==> src/rtl/wb_trace_pkg.sv <==
// Shared definitions for the writeback trace monitor: FSM state encoding
// and the width of the capture and idle counters.
package wb_trace_pkg;

  localparam int CNT_W = 16;
  localparam logic [CNT_W-1:0] CNT_MAX = '1;

  typedef enum logic [1:0] {
    ST_IDLE    = 2'd0,
    ST_RUN     = 2'd1,
    ST_DONE    = 2'd2,
    ST_TIMEOUT = 2'd3
  } state_e;

endpackage

==> src/rtl/wb_trace_ram.sv <==
// Trace buffer storage: DEPTH x DATA_W, one synchronous write port and one
// asynchronous read port. Contents are not reset.
module wb_trace_ram #(
  parameter int unsigned DATA_W = 32,
  parameter int unsigned DEPTH  = 16,
  parameter int unsigned AW     = $clog2(DEPTH)
) (
  input  logic              clk,
  input  logic              we,
  input  logic [AW-1:0]     waddr,
  input  logic [DATA_W-1:0] wdata,
  input  logic [AW-1:0]     raddr,
  output logic [DATA_W-1:0] rdata
);

  logic [DATA_W-1:0] mem [DEPTH];

  always_ff @(posedge clk) begin
    if (we) begin
      mem[waddr] <= wdata;
    end
  end

  assign rdata = mem[raddr];

endmodule

==> src/rtl/wb_trace_monitor.sv <==
// Captures writeback results into a circular trace buffer until EXPECT_CNT
// captures arrive or the bus idles for TIMEOUT_CYC cycles. Optional signature via WB_TRACE_SIGNATURE_EN.
module wb_trace_monitor
  import wb_trace_pkg::*;
#(
  parameter int unsigned DATA_W      = 32,
  parameter int unsigned DEPTH       = 16,
  parameter int unsigned EXPECT_CNT  = 8,
  parameter int unsigned TIMEOUT_CYC = 64
) (
  input  logic                     clk,
  input  logic                     rst,
  input  logic                     start,
  input  logic                     wb_valid,
  input  logic [DATA_W-1:0]        wb_data,
  input  logic [$clog2(DEPTH)-1:0] rd_addr,
  output logic [DATA_W-1:0]        rd_data,
  output logic [1:0]               state,
  output logic [CNT_W-1:0]         cap_cnt,
  output logic [$clog2(DEPTH):0]   fill,
  output logic                     overflow,
  output logic                     done,
`ifdef WB_TRACE_SIGNATURE_EN
  output logic [DATA_W-1:0]        sig,
`endif
  output logic                     timeout
);

  localparam int unsigned PW = $clog2(DEPTH);
  localparam int unsigned FW = PW + 1;

  state_e            state_q, state_d;
  logic [CNT_W-1:0]  cap_cnt_q, cap_cnt_d;
  logic [CNT_W-1:0]  idle_cnt_q, idle_cnt_d;
  logic [FW-1:0]     fill_q, fill_d;
  logic [PW-1:0]     wr_ptr_q, wr_ptr_d;
  logic              overflow_q, overflow_d;
  logic              ram_we;
  logic [PW-1:0]     rd_phys;
  logic [DATA_W-1:0] ram_rdata;
`ifdef WB_TRACE_SIGNATURE_EN
  logic [DATA_W-1:0] sig_q, sig_d;
`endif

  always_comb begin
    state_d    = state_q;
    cap_cnt_d  = cap_cnt_q;
    idle_cnt_d = idle_cnt_q;
    fill_d     = fill_q;
    wr_ptr_d   = wr_ptr_q;
    overflow_d = overflow_q;
    ram_we     = 1'b0;
`ifdef WB_TRACE_SIGNATURE_EN
    sig_d      = sig_q;
`endif
    if (start) begin
      state_d    = ST_RUN;
      cap_cnt_d  = '0;
      idle_cnt_d = '0;
      fill_d     = '0;
      wr_ptr_d   = '0;
      overflow_d = 1'b0;
`ifdef WB_TRACE_SIGNATURE_EN
      sig_d      = '0;
`endif
    end else if (state_q == ST_RUN) begin
      if (wb_valid) begin
        ram_we     = 1'b1;
        wr_ptr_d   = wr_ptr_q + PW'(1);
        idle_cnt_d = '0;
        if (cap_cnt_q != CNT_MAX) begin
          cap_cnt_d = cap_cnt_q + CNT_W'(1);
        end
        // A full buffer keeps its fill; the write lands on the oldest slot.
        if (fill_q == FW'(DEPTH)) begin
          overflow_d = 1'b1;
        end else begin
          fill_d = fill_q + FW'(1);
        end
`ifdef WB_TRACE_SIGNATURE_EN
        sig_d = {sig_q[DATA_W-2:0], sig_q[DATA_W-1]} ^ wb_data;
`endif
        // Idle count never advances on a capture, so completion wins a tie.
        if (cap_cnt_d == CNT_W'(EXPECT_CNT)) begin
          state_d = ST_DONE;
        end
      end else begin
        idle_cnt_d = idle_cnt_q + CNT_W'(1);
        if (idle_cnt_d == CNT_W'(TIMEOUT_CYC)) begin
          state_d = ST_TIMEOUT;
        end
      end
    end
  end

  always_ff @(posedge clk or posedge rst) begin
    if (rst) begin
      state_q    <= ST_IDLE;
      cap_cnt_q  <= '0;
      idle_cnt_q <= '0;
      fill_q     <= '0;
      wr_ptr_q   <= '0;
      overflow_q <= 1'b0;
`ifdef WB_TRACE_SIGNATURE_EN
      sig_q      <= '0;
`endif
    end else begin
      state_q    <= state_d;
      cap_cnt_q  <= cap_cnt_d;
      idle_cnt_q <= idle_cnt_d;
      fill_q     <= fill_d;
      wr_ptr_q   <= wr_ptr_d;
      overflow_q <= overflow_d;
`ifdef WB_TRACE_SIGNATURE_EN
      sig_q      <= sig_d;
`endif
    end
  end

  // rd_addr 0 is the oldest retained entry, fill slots behind the write pointer.
  assign rd_phys = wr_ptr_q - fill_q[PW-1:0] + rd_addr;

  wb_trace_ram #(
    .DATA_W (DATA_W),
    .DEPTH  (DEPTH),
    .AW     (PW)
  ) u_ram (
    .clk   (clk),
    .we    (ram_we),
    .waddr (wr_ptr_q),
    .wdata (wb_data),
    .raddr (rd_phys),
    .rdata (ram_rdata)
  );

  assign rd_data  = ({1'b0, rd_addr} < fill_q) ? ram_rdata : '0;
  assign state    = state_q;
  assign cap_cnt  = cap_cnt_q;
  assign fill     = fill_q;
  assign overflow = overflow_q;
  assign done     = (state_q == ST_DONE);
  assign timeout  = (state_q == ST_TIMEOUT);
`ifdef WB_TRACE_SIGNATURE_EN
  assign sig      = sig_q;
`endif

endmodule

==> config.mk <==
export PLATFORM = asap7
export DESIGN_NAME = wb_trace_monitor
export DESIGN_NICKNAME = d
export VERILOG_FILES = /design/src/rtl/wb_trace_pkg.sv /design/src/rtl/wb_trace_ram.sv /design/src/rtl/wb_trace_monitor.sv
export SDC_FILE = /design/constraint.sdc
export NUM_CORES = 1
export LEC_CHECK = 0
export BUFFER_PORTS_ARGS = -buffer_cell BUFx2_ASAP7_75t_R
export CAP_MARGIN = 20
export CORE_ASPECT_RATIO = 0.9
export CORE_UTILIZATION = 50
export CORNER = WC
export DETAILED_ROUTE_END_ITERATION = 12
export PLACE_DENSITY = 0.71
export SLEW_MARGIN = 20
export SYNTH_ARGS = -nofsm -noshare
export SYNTH_HDL_FRONTEND = slang
export SYNTH_SLANG_ARGS = --single-unit
==> constraint.sdc <==
# times in ps, capacitances in fF
create_clock -name clk -period 816 [get_ports clk]
set_input_delay 163.2 -clock clk [delete_from_list [all_inputs] [get_ports clk]]
set_output_delay 163.2 -clock clk [all_outputs]
set_load 1 [all_outputs]
-- Yosys cells after proc, flatten, opt, wreduce, memory -nomap -nowiden
Memory sizes are Yosys's and may differ from the RTL's.
Index checks and enable logic that the tools add are counted.
- flip-flop bits (word level): 44
- RAM bits: 512
- input port bits: 40
- output and inout bits: 58
- logic and storage cells: 63
- memories kept: 1
- memories (name ; depth ; bits a word ; rd ports ; clocked after memory_dff ; write ports ; RTL line ; source):
    u_ram.mem ; 16 ; 32 ; 1 ; 0 ; 1 ; wb_trace_ram.sv:16 ; logic [DATA_W-1:0] mem [DEPTH];
- add/sub/neg operators: 6
- order comparisons: 1
- equality and inequality tests: 9
- muxes and demuxes: 32
- reductions and logical operators: 8
- operator list (kind ; number):
    16-bit 2-to-1 mux ; 10
    16-bit by 1-bit adder with 16-bit output, second input constant ; 2
    32-bit 2-to-1 mux ; 1
    5-bit 2-to-1 mux ; 4
    16-bit by 4-bit == test with 1-bit output, second input constant ; 1
    16-bit by 7-bit == test with 1-bit output, second input constant ; 1
    16-bit inequality test, second input constant ; 1
    4-bit 2-to-1 mux ; 3
    2-bit 2-to-1 mux ; 5
    1-bit 2-to-1 mux ; 9
    3-bit AND reduction ; 3
    2-bit nonzero test ; 3
    5-bit by 1-bit adder with 5-bit output, second input constant ; 1
    5-bit == test, second input constant ; 1
    4-bit by 5-bit < comparator with 1-bit output ; 1
    4-bit by 1-bit adder with 4-bit output, second input constant ; 1
    4-bit adder ; 1
    2-bit == test, second input constant ; 2
    4-bit subtractor ; 1
    3-bit by 2-bit inequality test with 1-bit output, second input constant ; 1
    3-bit nonzero test ; 1
    2-bit by 1-bit == test with 1-bit output, second input constant ; 1
    2-bit inequality test, second input constant ; 1
    2-bit AND reduction ; 1

-- Depth between registers and ports, before layout
Gate-level depths: netlist (run 1).
- depth in word-level cells: 10
- gate-level depth with buffers: 13
- mapped depth without buffers: 12

-- Modules after synthesis
From an unflattened synthesis (run 1), not the netlist that was laid out.
- cells, all modules: 3023
- area total of the unflattened synthesis: 389.840 µm²
- modules (own cells, without submodules) (module ; times used ; cells an instance ; area each (µm²) ; sequential area each (µm²)):
    wb_trace_ram ; 1 ; 2673 ; 344.088 ; 149.299
    wb_trace_monitor ; 1 ; 350 ; 45.752 ; 16.680

-- Worst setup path after synthesis (run 1)
OpenSTA, ideal clock, no wires.
- kind: input to output
- start point: input port rd_addr[1]
- end point: output port rd_data[13]
- arrival time: 729.0 ps
- required time: 652.8 ps
- setup slack: -76.2 ps
- stages on the path: 13
- path buffers: 3
- path through: INVx1 -> FAx1 -> INVx1 -> FAx1 -> INVx1 -> FAx1 -> BUFx2 -> INVx1 -> BUFx2 -> BUFx2 -> OA211x2 -> OR3x1 -> AO33x2
- word-level cells in the longest chain between the ends: 3
- elaborated cells on any way between the ends: 4
- classes of those cells: add/sub (1); order compare (1); mux (1); memory (1)
- RTL lines (element ; RTL line ; source):
    from (decl) ; wb_trace_monitor.sv:16 ; input logic [$clog2(DEPTH)-1:0] rd_addr,
    4-bit adder ; wb_trace_monitor.sv:121 ; assign rd_phys = wr_ptr_q - fill_q[PW-1:0] + rd_addr;
    memory read 16 x 32 bit ; n/a ;
    32-bit 2-to-1 mux (*) ; wb_trace_monitor.sv:136 ; assign rd_data = ({1'b0, rd_addr} < fill_q) ? ram_rdata : '0;
    to (decl) ; wb_trace_monitor.sv:17 ; output logic [DATA_W-1:0] rd_data,
Mark *: on every way between the ends. The rest lies on a longest branch, timed or not.

-- Worst setup path after layout (run 1)
- start point: register fill_q[1], in the netlist fill[1]
- end point: output port rd_data[24]
- word-level cells in the longest chain between the ends: 4
- elaborated cells on any way between the ends: 5
- classes of those cells: add/sub (2); order compare (1); mux (1); memory (1)
- RTL lines (element ; RTL line ; source):
    from (decl) ; wb_trace_monitor.sv:35 ; logic [FW-1:0] fill_q, fill_d;
    from (signal assigned) ; wb_trace_monitor.sv:111 ; fill_q <= fill_d;
    4-bit subtractor ; wb_trace_monitor.sv:121 ;
    4-bit adder ; wb_trace_monitor.sv:121 ;
    memory read 16 x 32 bit ; n/a ;
    32-bit 2-to-1 mux (*) ; wb_trace_monitor.sv:136 ;
Marked as above.

==> results of run 1 <==
==> routing by layer <==
metal  vias up  routed length [microns]  GRT usage
M3        1477                     3770      0.213
M4         135                      783     0.0176
M7           -                        0          0
M1       10100                        -          -
M5           4                      205     0.0176
M2       14500                     3270      0.273
M6           2                        0          0
==> final cells by class <==
cell class | count | area, sq um
Fill cell | 3781 | 356
Inverter | 305 | 13.6
Tap cell | 243 | 7.09
Clock inverter | 11 | 0.860
Timing Repair Buffer | 221 | 20.9
Sequential cell | 556 | 166
Tie cell | 44 | 1.92
Clock buffer | 45 | 13.3
Multi-Input combinational cell | 1923 | 185
==> stage by stage <==
| step | TNS (ps) | worst slack (ps) |
|---|---|---|
| after floorplan | 0 | 1.29 |
| after global placement | -3861 | -127 |
| after detailed placement | -3730 | -122 |
| after CTS | -6084 | -197 |
| after global routing | -7336 | -237 |
| final | -6008 | -199 |
==> state kept, by name (all words and copies together) (netlist names) <==
signal      flops
u_ram.mem     512
fill            5
state           2
overflow        1
wr_ptr_q        4
idle_cnt_q     16
cap_cnt        16
==> logic make-up after synthesis <==
family,after synthesis,share of synthesized area
adders and majority gates,7,0.00313
and+or+nand+nor,1020,0.234
other,1,0.000113
buffers and inverters,579,0.0905
DFF,556,0.430
AOI/OAI and AO/OA,881,0.236
xor gates and xnor gates,15,0.00623
==> worst max-delay path, stage by stage (launching register included) <==
cell	delay, ps
DFFASRHQNx1	102
INVx2	29
FAx1	59
INVx1	28
FAx1	34
INVx1	27
FAx1	74
BUFx5	63
BUFx12f	37
OA211x2	74
OR3x1	52
AO33x2	67
BUFx2	34
==> cells in the final DEF, fill, tap and decap left out, types with 28 or more instances in the layout <==
cell           n
OR3x1        142
NOR2x1       336
BUFx6f        39
DFFHQNx1     512
AO21x1       349
OA21x2       206
BUFx3         44
TIEHIx1       44
BUFx16f       28
AO33x2        32
BUFx2        125
DFFASRHQNx1   44
OA211x2      257
INVx1        296
NAND2x1      460
==> timing repair <==
| item | 4_1_cts | 5_1_grt |
|---|---|---|
| setup endpoints to repair | 32 | 32 |
| pin swaps | 15 | 7 |
| setup buffers | 1 | 1 |
| gates resized for setup | 35 | 2 |
==> power breakdown <==
part           switching, W  internal [W]  total, W
clock network      0.000222      0.000278  0.000500
logic              0.000287      0.000374  0.000664
registers         0.0000576      0.000744  0.000803
total              0.000567       0.00140   0.00197
==> how the worst max path moves through the flow <==
stage | start | to | slack, ps | cells past startpoint
after floorplan | rd_addr[1] | rd_data[2] | 1 | 13
after global placement | rd_addr[1] | rd_data[5] | -127 | 15
after detailed placement | rd_addr[1] | rd_data[29] | -122 | 14
after CTS | fill[1] | rd_data[2] | -197 | 13
after global routing | fill[1] | rd_data[2] | -237 | 12
final | fill[1] | rd_data[24] | -199 | 12
==> summary.md, run 1 <==
| Metric | Value |
|---|---|
| Final ANT Viol Nets | 0 |
| Lkg Pwr | just under 5000 nW |
| Synth cell types | 41 |
| Setup CP Type | register to output port |
| Crit. End Element | output port |
| Max Fclk | slightly below 1000 MHz |
| H-tree levels | 1 |
| Maxcap violations | 0 |
| Die W | 31.3 microns |
| Post-Syn Area | roughly 390 sq um |
| GP Congestion | between 0.5 and 0.6 |
| Status | complete, but fails checks |
| Via/cell ratio | 7.84 |
| Share of cells above drive strength 1 | 0.268 |
| Finished Layout Cells | about 3.3k |
| Reg2reg path depth | 7 |
| Crit path DAT | roughly 850 ps |
| Die H | about 28 microns |
| Hold Slack | around 46 ps |
| Peak VDD IR | ~2.2 mV |
| Failing checks | setup timing |
| Top-area cell type share of the netlist area | 0.387 |
| Startpoint types | register |
| Total Routed Length | about 8000 microns |
| Post-route cell area | ~400 sq um |
| Global-route wire length before repair | around 12000 microns |
| Row cnt | 97 |
| Worst Max-Slew Pin Slew | around 210 ps |
| Unrepaired setup endpoints after global routing | yes |
| Worst hold-check path type | input port to async pin |
| DR vias | approximately 26k |
| Core Region | roughly 770 sq um |
| Dpl cell area | a little under 400 sq um |
| Top post-synthesis cells by area | DFFHQNx1, NAND2x1, AO21x1 |
| Max_slew headroom | 0.355 |
| Setup ws final | -199 ps |
| Crit-path max FO | 35 |
| DRT Pass-1 Iters | 4 |
| Initial drt markers | 793 |
| Commonest cells in the netlist | DFFHQNx1, NAND2x1, AO21x1, NOR2x1, INVx1 |
| Drt wl/cell | approximately 2.4 microns |
| Count leader, synth | DFFHQNx1 |
| Synth area leader | DFFHQNx1 |
| Root buf cell | BUFx8 |
| Hold Vio Cnt, Final | 0 |
| RR Endpoint | u_ram.mem[11][6] |
| Worst-Skew Late Latency | approximately 150 ps |
| TritonCTS clock tree | built |
| # DRC | 0 |
| Area Growth Syn to Fin | 5.87% |
| Slew Viols, Final | 0 |
| Clk slew on worst S/H paths | between 20 and 30 ps |
| Final clock period utilization by the worst path | 1.24 |
| Initial core utilization | 0.505 |
| Final setup viols | 32 |
| Worst Skew | just over 20 ps |
| Clk sinks | between 500 and 600 |
| Seq/Total Area, Yosys | 0.430 |
| Post-DP HPWL | 4970 microns |
| Final #Nets | between 3k and 4k |
| CTS buffer count | 30 |
| Main flop type after synthesis | DFFHQNx1 |
| Global route overflow | 0 |
| Total chip power | ~0.002 W |
| P per Cell Area | 4810 nW/um^2 |
| Buffers on Ports | 97 |
| Cell count after synthesis | about 3k |
| Placed cell count | between 3k and 4k |
| Syn Area/Cell | about 0.13 sq um |
| Antenna cell count | 0 |
| Final Critical Period | 1015 ps |
| Ys async rst share | 0.0791 |
| R2R Setup Slk | roughly 190 ps |
| I/O Pins | 98 |
| Post-cts hold buffer count | 0 |
| Clock Tree Buf Depth | 3 |
| GRT Resource Usage Total | 0.107 |
| Reg2reg start | state[0] |
| Die ar. | 887 sq um |
| #FFs+latches synth | 556 |
| Ys Warns | 1 |
| Final Util | 0.534 |
| CP required | 653 ps |
| Largest net degree at the start of global routing | 65 |
| Vias in the first global route | approximately 23k |
No activity file was read; power rests on OpenSTA's default activity.
==> run 2, diff against run 1 <==
==> constraint.sdc (replaced) <==
# times in ps, capacitances in fF
create_clock -name clk -period 880 [get_ports clk]
set_input_delay 176 -clock clk [delete_from_list [all_inputs] [get_ports clk]]
set_output_delay 176 -clock clk [all_outputs]
set_load 1 [all_outputs]
==> run 2 against run 1 <==
Compared with the run above: the flow still finishes with violations (setup timing); global-route usage shrank 0.088 points; sequential share of layout area grew 0.099 points; non-clock buffer count shrank 18; largest power group unchanged; routed wire length shrank 0.62%; worst setup slack gained 62 ps; via count shrank 1.1%; largest cell class unchanged; count of clock-buffer cells in the layout grew 2; sequential power shrank 7.2%; clock power shrank 5.8%; power shrank 7.2%; combinational power shrank 8.1%.
==> summary.md, run 2 (synthesized netlist as in run 1, its figures left out) <==
| Metric | Value |
|---|---|
| Status | complete, but fails checks (unchanged) |
| Failing checks | setup timing (unchanged) |
| GR Util M2 | 0.265 (was 0.273) |
| Lkg Pwr | 4850 nW (was 4860 nW) |
| Core Region | 765 sq um (unchanged) |
| Most common cell after layout, fill and taps aside | DFFHQNx1 (unchanged) |
| Crit path DAT | 841 ps (was 852 ps) |
| Reg with most FFs | u_ram.mem (unchanged) |
| Share of cells above drive strength 1 | 0.264 (was 0.268) |
| Crit-path max FO | 9 (was 35) |
| I/O Pins | 98 (unchanged) |
| # DRC | 0 (unchanged) |
| GP Congestion | 0.579 (was 0.554) |
| Global route overflow | 0 (unchanged) |
| H-tree levels | 1 (unchanged) |
| DR vias | 26.0k (was 26.3k) |
| Area Growth Syn to Fin | 5.61% (was 5.87%) |
| Storage cell area | 166 sq um (unchanged) |
| Fillers | 3787 (was 3781) |
| Via/cell ratio | 7.80 (was 7.84) |
| Global-route wire length before repair | 12300 microns (was 12400 microns) |
| Final setup viols | 32 (unchanged) |
| Maxcap violations | 0 (unchanged) |
| Reg2reg start | state[0] (unchanged) |
| Setup ws final | -137 ps (was -199 ps) |
| Final clock period utilization by the worst path | 1.16 |
| Setup tns final | -4181 ps (was -6008 ps) |
| CP endpoint | rd_data[11] (was rd_data[24]) |
| Unrepaired setup endpoints after global routing | yes (unchanged) |
| Most frequent cells in the layout | DFFHQNx1, NAND2x1, AO21x1 (unchanged) |
| Clock Tree Buf Depth | 3 (unchanged) |
| CTS buffer count | 31 (was 30) |
| Max reg flops | 512 (unchanged) |
| Crit. End Element | output port (unchanged) |
| Post-DP HPWL | 4880 microns (was 4970 microns) |
| Drt wl/cell | 2.40 microns (about the same) |
| DRT Pass-1 Iters | 4 (unchanged) |
| Peak VDD IR | 2.65 mV (was 2.20 mV) |
| Worst Max-Slew Pin Slew | 239 ps (was 206 ps) |
| Clk slew on worst S/H paths | 26 ps (was 28 ps) |
| Worst-Skew Late Latency | 149 ps (was 151 ps) |
| Finished Layout Cells | 3331 (was 3348) |
| Dpl cell area | 390 sq um (was 393 sq um) |
| Largest net degree at the start of global routing | 65 (unchanged) |
| Max Fclk | around 1000 MHz |
| Final #Nets | 3108 (was 3125) |
| Vias in the first global route | 23.3k (was 23.4k) |
| Final ANT Viol Nets | 0 (unchanged) |
| Clk sinks | 556 (unchanged) |
| Final Critical Period | 1017 ps |
| Global routing usage on M4 | 0.0138 (was 0.0176) |
| Initial drt markers | 687 (was 793) |
| Post-route cell area | 408 sq um (was 409 sq um) |
| Slew Viols, Final | 0 (unchanged) |
| Initial core utilization | 0.505 (unchanged) |
| P per Cell Area | 4480 nW/um^2 (was 4810 nW/um^2) |
| Worst Skew | 17.4 ps (was 20.2 ps) |
| Buffers on Ports | 97 (unchanged) |
| Row cnt | 97 (unchanged) |
| Final Util | 0.533 (was 0.534) |
| Crit path launch | fill[1] (unchanged) |
| CP required | 704 ps (was 653 ps) |
| Total Routed Length | 7980 microns (was 8030 microns) |
| TritonCTS clock tree | built (unchanged) |
| RR Endpoint | u_ram.mem[2][12] (was u_ram.mem[11][6]) |
| Die H | 28.4 microns (unchanged) |
| Setup CP Type | register to output port (unchanged) |
| Die ar. | 887 sq um (unchanged) |
| Die W | 31.3 microns (unchanged) |
| Area of the multi-input gates | 185 sq um (unchanged) |
| Startpoint types | register (unchanged) |
| Worst hold-check path type | input port to async pin (unchanged) |
| Post-cts hold buffer count | 0 (unchanged) |
| Hold Vio Cnt, Final | 0 (unchanged) |
| M3 Resource Use GR | 0.220 (was 0.213) |
| Root buf cell | BUFx8 (unchanged) |
| Antenna cell count | 0 (unchanged) |
| Placed cell count | 3267 (was 3290) |
| GRT Resource Usage Total | 0.106 (was 0.107) |
| R2R Setup Slk | 220 ps (was 190 ps) |
| Gr busiest metal | M2 (unchanged) |
| Max_slew headroom | 0.253 (was 0.355) |
| Reg2reg path depth | 7 (unchanged) |
==> run 2: cell type report <==
type | count | area share
Clock buffer | 47 | 0.0329
Clock inverter | 10 | 0.00354
Inverter | 305 | 0.0332
Multi-Input combinational cell | 1923 | 0.454
Sequential cell | 556 | 0.407
Tap cell | 243 | 0.0174
Tie cell | 44 | 0.00472
Timing Repair Buffer | 203 | 0.0471
==> run 2: worst min path at each step <==
stage	from	slack, ps	depth (start not counted)	endpoint
2_1_floorplan	u_ram.mem[15][0]	95	2	u_ram.mem[15][0]
3_3_place_gp	u_ram.mem[9][24]	97	2	u_ram.mem[9][24]
3_5_place_dp	u_ram.mem[9][29]	97	2	u_ram.mem[9][29]
4_1_cts	rst	43	2	cap_cnt[0]
5_1_grt	rst	45	2	cap_cnt[0]
6_report	rst	51	2	cap_cnt[0]
==> run 2: what timing repair did <==
| action | in CTS | in global routing |
|---|---|---|
| pin swaps | 17 | 8 |
| gates cloned | 2 | 1 |
| gates resized for setup | 37 | 17 |
| endpoints found under the hold margin | 0 | 0 |
| endpoints found under the setup margin | 32 | 32 |
| setup buffers | 4 | 0 |
==> run 2: critical path: stages, from the launching register on <==
cell and delay [ps]:
DFFASRHQNx1 100, INVx2 26, FAx1 58, INVx1 29, FAx1 35, INVx1 28
FAx1 38, XNOR2x2 64, XNOR2x2 44, XNOR2x2 58, INVx2 14, AOI21x1 17
BUFx3 41, BUFx6f 34, AO33x2 71, BUFx3 33
==> run 2: report_power, final <==
part	total [W]	leakage (nW)	switching [W]	internal, W
clock	0.000471	309	0.000209	0.000261
combinational	0.000610	2760	0.000265	0.000341
sequential	0.000745	1780	0.0000536	0.000690
==> run 2: routing by layer <==
layer | vias up | wire length, microns
M7 | - | 2
M6 | 2 | 0
M5 | 2 | 186
M4 | 146 | 678
M3 | 1323 | 3890
M2 | 14400 | 3220
M1 | 10100 | -
==> run 2: metrics by stage <==
| stage | setup WS [ps] | power (W) | hold slack, ps |
|---|---|---|---|
| global route | -169 | 0.00188 | 45.1 |
| CTS | -148 | 0.00182 | 43.5 |
| finish | -137 | 0.00183 | 50.9 |
| detailed placement | -124 | 0.00135 | 96.9 |
| global placement | -130 | 0.00135 | 97.4 |
| floorplan | -4.10 | 0.00128 | 95.5 |
==> run 3, diff against run 2 <==
--- a/config.mk
+++ b/config.mk
@@ -7,11 +7,13 @@
 export LEC_CHECK = 0
 export BUFFER_PORTS_ARGS = -buffer_cell BUFx2_ASAP7_75t_R
 export CAP_MARGIN = 20
+export CELL_PAD_IN_SITES_DETAIL_PLACEMENT = 1
+export CELL_PAD_IN_SITES_GLOBAL_PLACEMENT = 1
 export CORE_ASPECT_RATIO = 0.9
-export CORE_UTILIZATION = 50
+export CORE_UTILIZATION = 45
 export CORNER = WC
 export DETAILED_ROUTE_END_ITERATION = 12
-export PLACE_DENSITY = 0.71
+export PLACE_DENSITY_LB_ADDON = 0.1
 export SLEW_MARGIN = 20
 export SYNTH_ARGS = -nofsm -noshare
 export SYNTH_HDL_FRONTEND = slang
==> constraint.sdc (replaced) <==
# times in ps, capacitances in fF
create_clock -name clk -period 903 [get_ports clk]
set_input_delay 180.6 -clock clk [delete_from_list [all_inputs] [get_ports clk]]
set_output_delay 180.6 -clock clk [all_outputs]
set_load 1 [all_outputs]
==> run 3 against run 2 <==
Compared with the run above: the flow still finishes with violations (setup timing); core utilization down 5.3 points; first-iteration DRC count shrank 6.7%; routed wire length is 9.8% higher; final cell count increased by 0.60%; sequential power shrank 2%; cell area barely moved; register-to-register slack gained 32 ps; die area is 10% higher; clock power is 3% lower; critical endpoint is now rd_data[10]; largest power group unchanged.
==> summary.md, run 3 (synthesized netlist as in run 1, its figures left out) <==
| Metric | Value |
|---|---|
| Status | complete, but fails checks (unchanged) |
| Failing checks | setup timing (unchanged) |
| Hold Vio Cnt, Final | 0 (unchanged) |
| Crit. End Element | output port (unchanged) |
| Most common cell after layout, fill and taps aside | DFFHQNx1 (unchanged) |
| Row cnt | 102 (was 97) |
| DRT Pass-1 Iters | 4 (unchanged) |
| Setup tns final | -3350 ps (was -4181 ps) |
| Crit-path max FO | 5 (was 9) |
| Setup ws final | -112 ps (was -137 ps) |
| Via/cell ratio | 7.78 (was 7.80) |
| WL M3 | 4330 microns (was 3890 microns) |
| Antenna cell count | 0 (unchanged) |
| Max reg flops | 512 (unchanged) |
| Initial core utilization | 0.455 (was 0.505) |
| Setup Slack @ Placement | -96.9 ps (was -124 ps) |
| Final ANT Viol Nets | 0 (unchanged) |
| Slew Viols, Final | 0 (unchanged) |
| DR vias | 26.1k (was 26.0k) |
| # DRC | 0 (unchanged) |
| M2 Wirelength | 3790 microns (was 3220 microns) |
| Clk sinks | 556 (unchanged) |
| Lkg Pwr | 4830 nW (was 4850 nW) |
| Initial drt markers | 641 (was 687) |
| Area Growth Syn to Fin | 5.60% (was 5.61%) |
| Post-DP HPWL | 5320 microns (was 4880 microns) |
| Die W | 32.9 microns (was 31.3 microns) |
| Final Critical Period | 1015 ps |
| Drt wl/cell | 2.62 microns (was 2.40 microns) |
| Worst-Skew Late Latency | 133 ps (was 149 ps) |
| Maxcap violations | 0 (unchanged) |
| Share of cells above drive strength 1 | 0.265 (was 0.264) |
| H-tree levels | 2 (was 1) |
| Total Routed Length | 8760 microns (was 7980 microns) |
| Peak VDD IR | 1.49 mV (was 2.65 mV) |
| Crit path DAT | 835 ps (was 841 ps) |
| GRT Resource Usage Total | 0.106 (about the same) |
| Largest net degree at the start of global routing | 65 (unchanged) |
| Worst Skew | 13.6 ps (was 17.4 ps) |
| Setup CP Type | register to output port (unchanged) |
| Global route overflow | 0 (unchanged) |
| Worst Max-Slew Pin Slew | 236 ps (was 239 ps) |
| CP peak stage delay | 100 ps (about the same) |
| I/O Pins | 98 (unchanged) |
| M4 Routed Length | 459 microns (was 678 microns) |
| Clock Tree Buf Depth | 3 (unchanged) |
| Vias in the first global route | 24.3k (was 23.3k) |
| WP buf/inv | 7 (unchanged) |
| Core Region | 849 sq um (was 765 sq um) |
| Buffers on Ports | 97 (unchanged) |
| Worst hold-check path type | input port to async pin (unchanged) |
| Final clock period utilization by the worst path | 1.12 |
| TritonCTS clock tree | built (unchanged) |
| Unrepaired setup endpoints after global routing | yes (unchanged) |
| Clk slew on worst S/H paths | 23 ps (was 26 ps) |
| Root buf cell | BUFx8 (unchanged) |
| Final Util | 0.480 (was 0.533) |
| Final setup viols | 32 (unchanged) |
| Max_slew headroom | 0.261 (was 0.253) |
| Most frequent cells in the layout | DFFHQNx1, NAND2x1, AO21x1 (unchanged) |
| Hold Slack | 74.3 ps (was 50.9 ps) |
| Final #Nets | 3113 (was 3108) |
| Startpoint types | register (unchanged) |
| CTS buffer count | 35 (was 31) |
| Global-route wire length before repair | 13400 microns (was 12300 microns) |
| Total chip power | 0.00178 W (was 0.00183 W) |
| GP Congestion | 0.559 (was 0.579) |
| CP delay by family, top | buffers and inverters (unchanged) |
| P per Cell Area | 4360 nW/um^2 (was 4480 nW/um^2) |
| Max Fclk | between 900 and 1000 MHz |
| Die H | 29.8 microns (was 28.4 microns) |
| CP required | 722 ps (was 704 ps) |
| Reg with most FFs | u_ram.mem (unchanged) |
| Slowest cell on crit path | DFFASRHQNx1 (unchanged) |
| Post-cts hold buffer count | 0 (unchanged) |
| Die ar. | 979 sq um (was 887 sq um) |
| Critical Path, Cell by Cell | INVx2 > FAx1 > INVx1 > FAx1 > INVx1 > FAx1 > XNOR2x2 > XNOR2x2 > XNOR2x2 > INVx2 > AOI21x1 > BUFx6f > BUFx6f > AO33x2 > BUFx2 (was INVx2 > FAx1 > INVx1 > FAx1 > INVx1 > FAx1 > XNOR2x2 > XNOR2x2 > XNOR2x2 > INVx2 > AOI21x1 > BUFx3 > BUFx6f > AO33x2 > BUFx3) |
==> run 3: changes by cell type in the layout (fill, tap and decap cells not counted), moves of 2 or more <==
cell	before	now
BUFx3	47	45
BUFx24	6	1
BUFx4f	6	8
BUFx16f	28	32
BUFx12f	9	4
BUFx8	3	6
BUFx5	6	14
BUFx2	119	116
BUFx6f	23	27
==> run 3: per-layer routing <==
layer,GRT usage,vias up,part of all wire
M6,0,0,0
M7,0,-,0
M1,-,10100,-
M4,0.0136,147,0.052
M2,0.264,14900,0.43
M5,0.0163,0,0.021
M3,0.220,913,0.49
==> run 3: worst paths after layout <==
check	start	to	slack, ps	cells after the start
setup reg to reg	state[1]	u_ram.mem[9][28]	252	6
min in group clk	start	wr_ptr_q[1]	82	2
hold / removal	rst	cap_cnt[1]	74	2
setup / recovery	fill[1]	rd_data[10]	-112	15
hold reg to reg	u_ram.mem[9][25]	u_ram.mem[9][25]	98	2
max in group asynchronous	rst	fill[4]	649	3
==> run 3: stage by stage <==
step	instances	instance area (sq um)
6_report	3351	408
5_1_grt	3351	408
4_1_cts	3349	407
2_1_floorplan	3102	388
3_3_place_gp	3278	391
3_5_place_dp	3280	391
==> run 3: final cells by class <==
class                   count  area [sq um]
flip-flops and latches    556           166
tie cells                  44          1.92
inverters                 305          13.5
clock inverters            10          1.15
clock buffers              53          13.6
well taps                 256          7.46
multi-input cells        1923           185
repair buffers            204          19.0
fillers                  5499           442
==> run 3: report_power, final <==
group / internal, W / switching [W]
clock network: 0.000248 / 0.000209
registers: 0.000673 / 0.0000524
logic: 0.000329 / 0.000260
total: 0.00125 / 0.000522
==> run 3: what timing repair did <==
action / in CTS / in global routing
pin swaps: 25 / 5
endpoints found under the setup margin: 32 / 32
gates resized for setup: 34 / 4
setup buffers: 4 / 1
cloned: 2 / 0
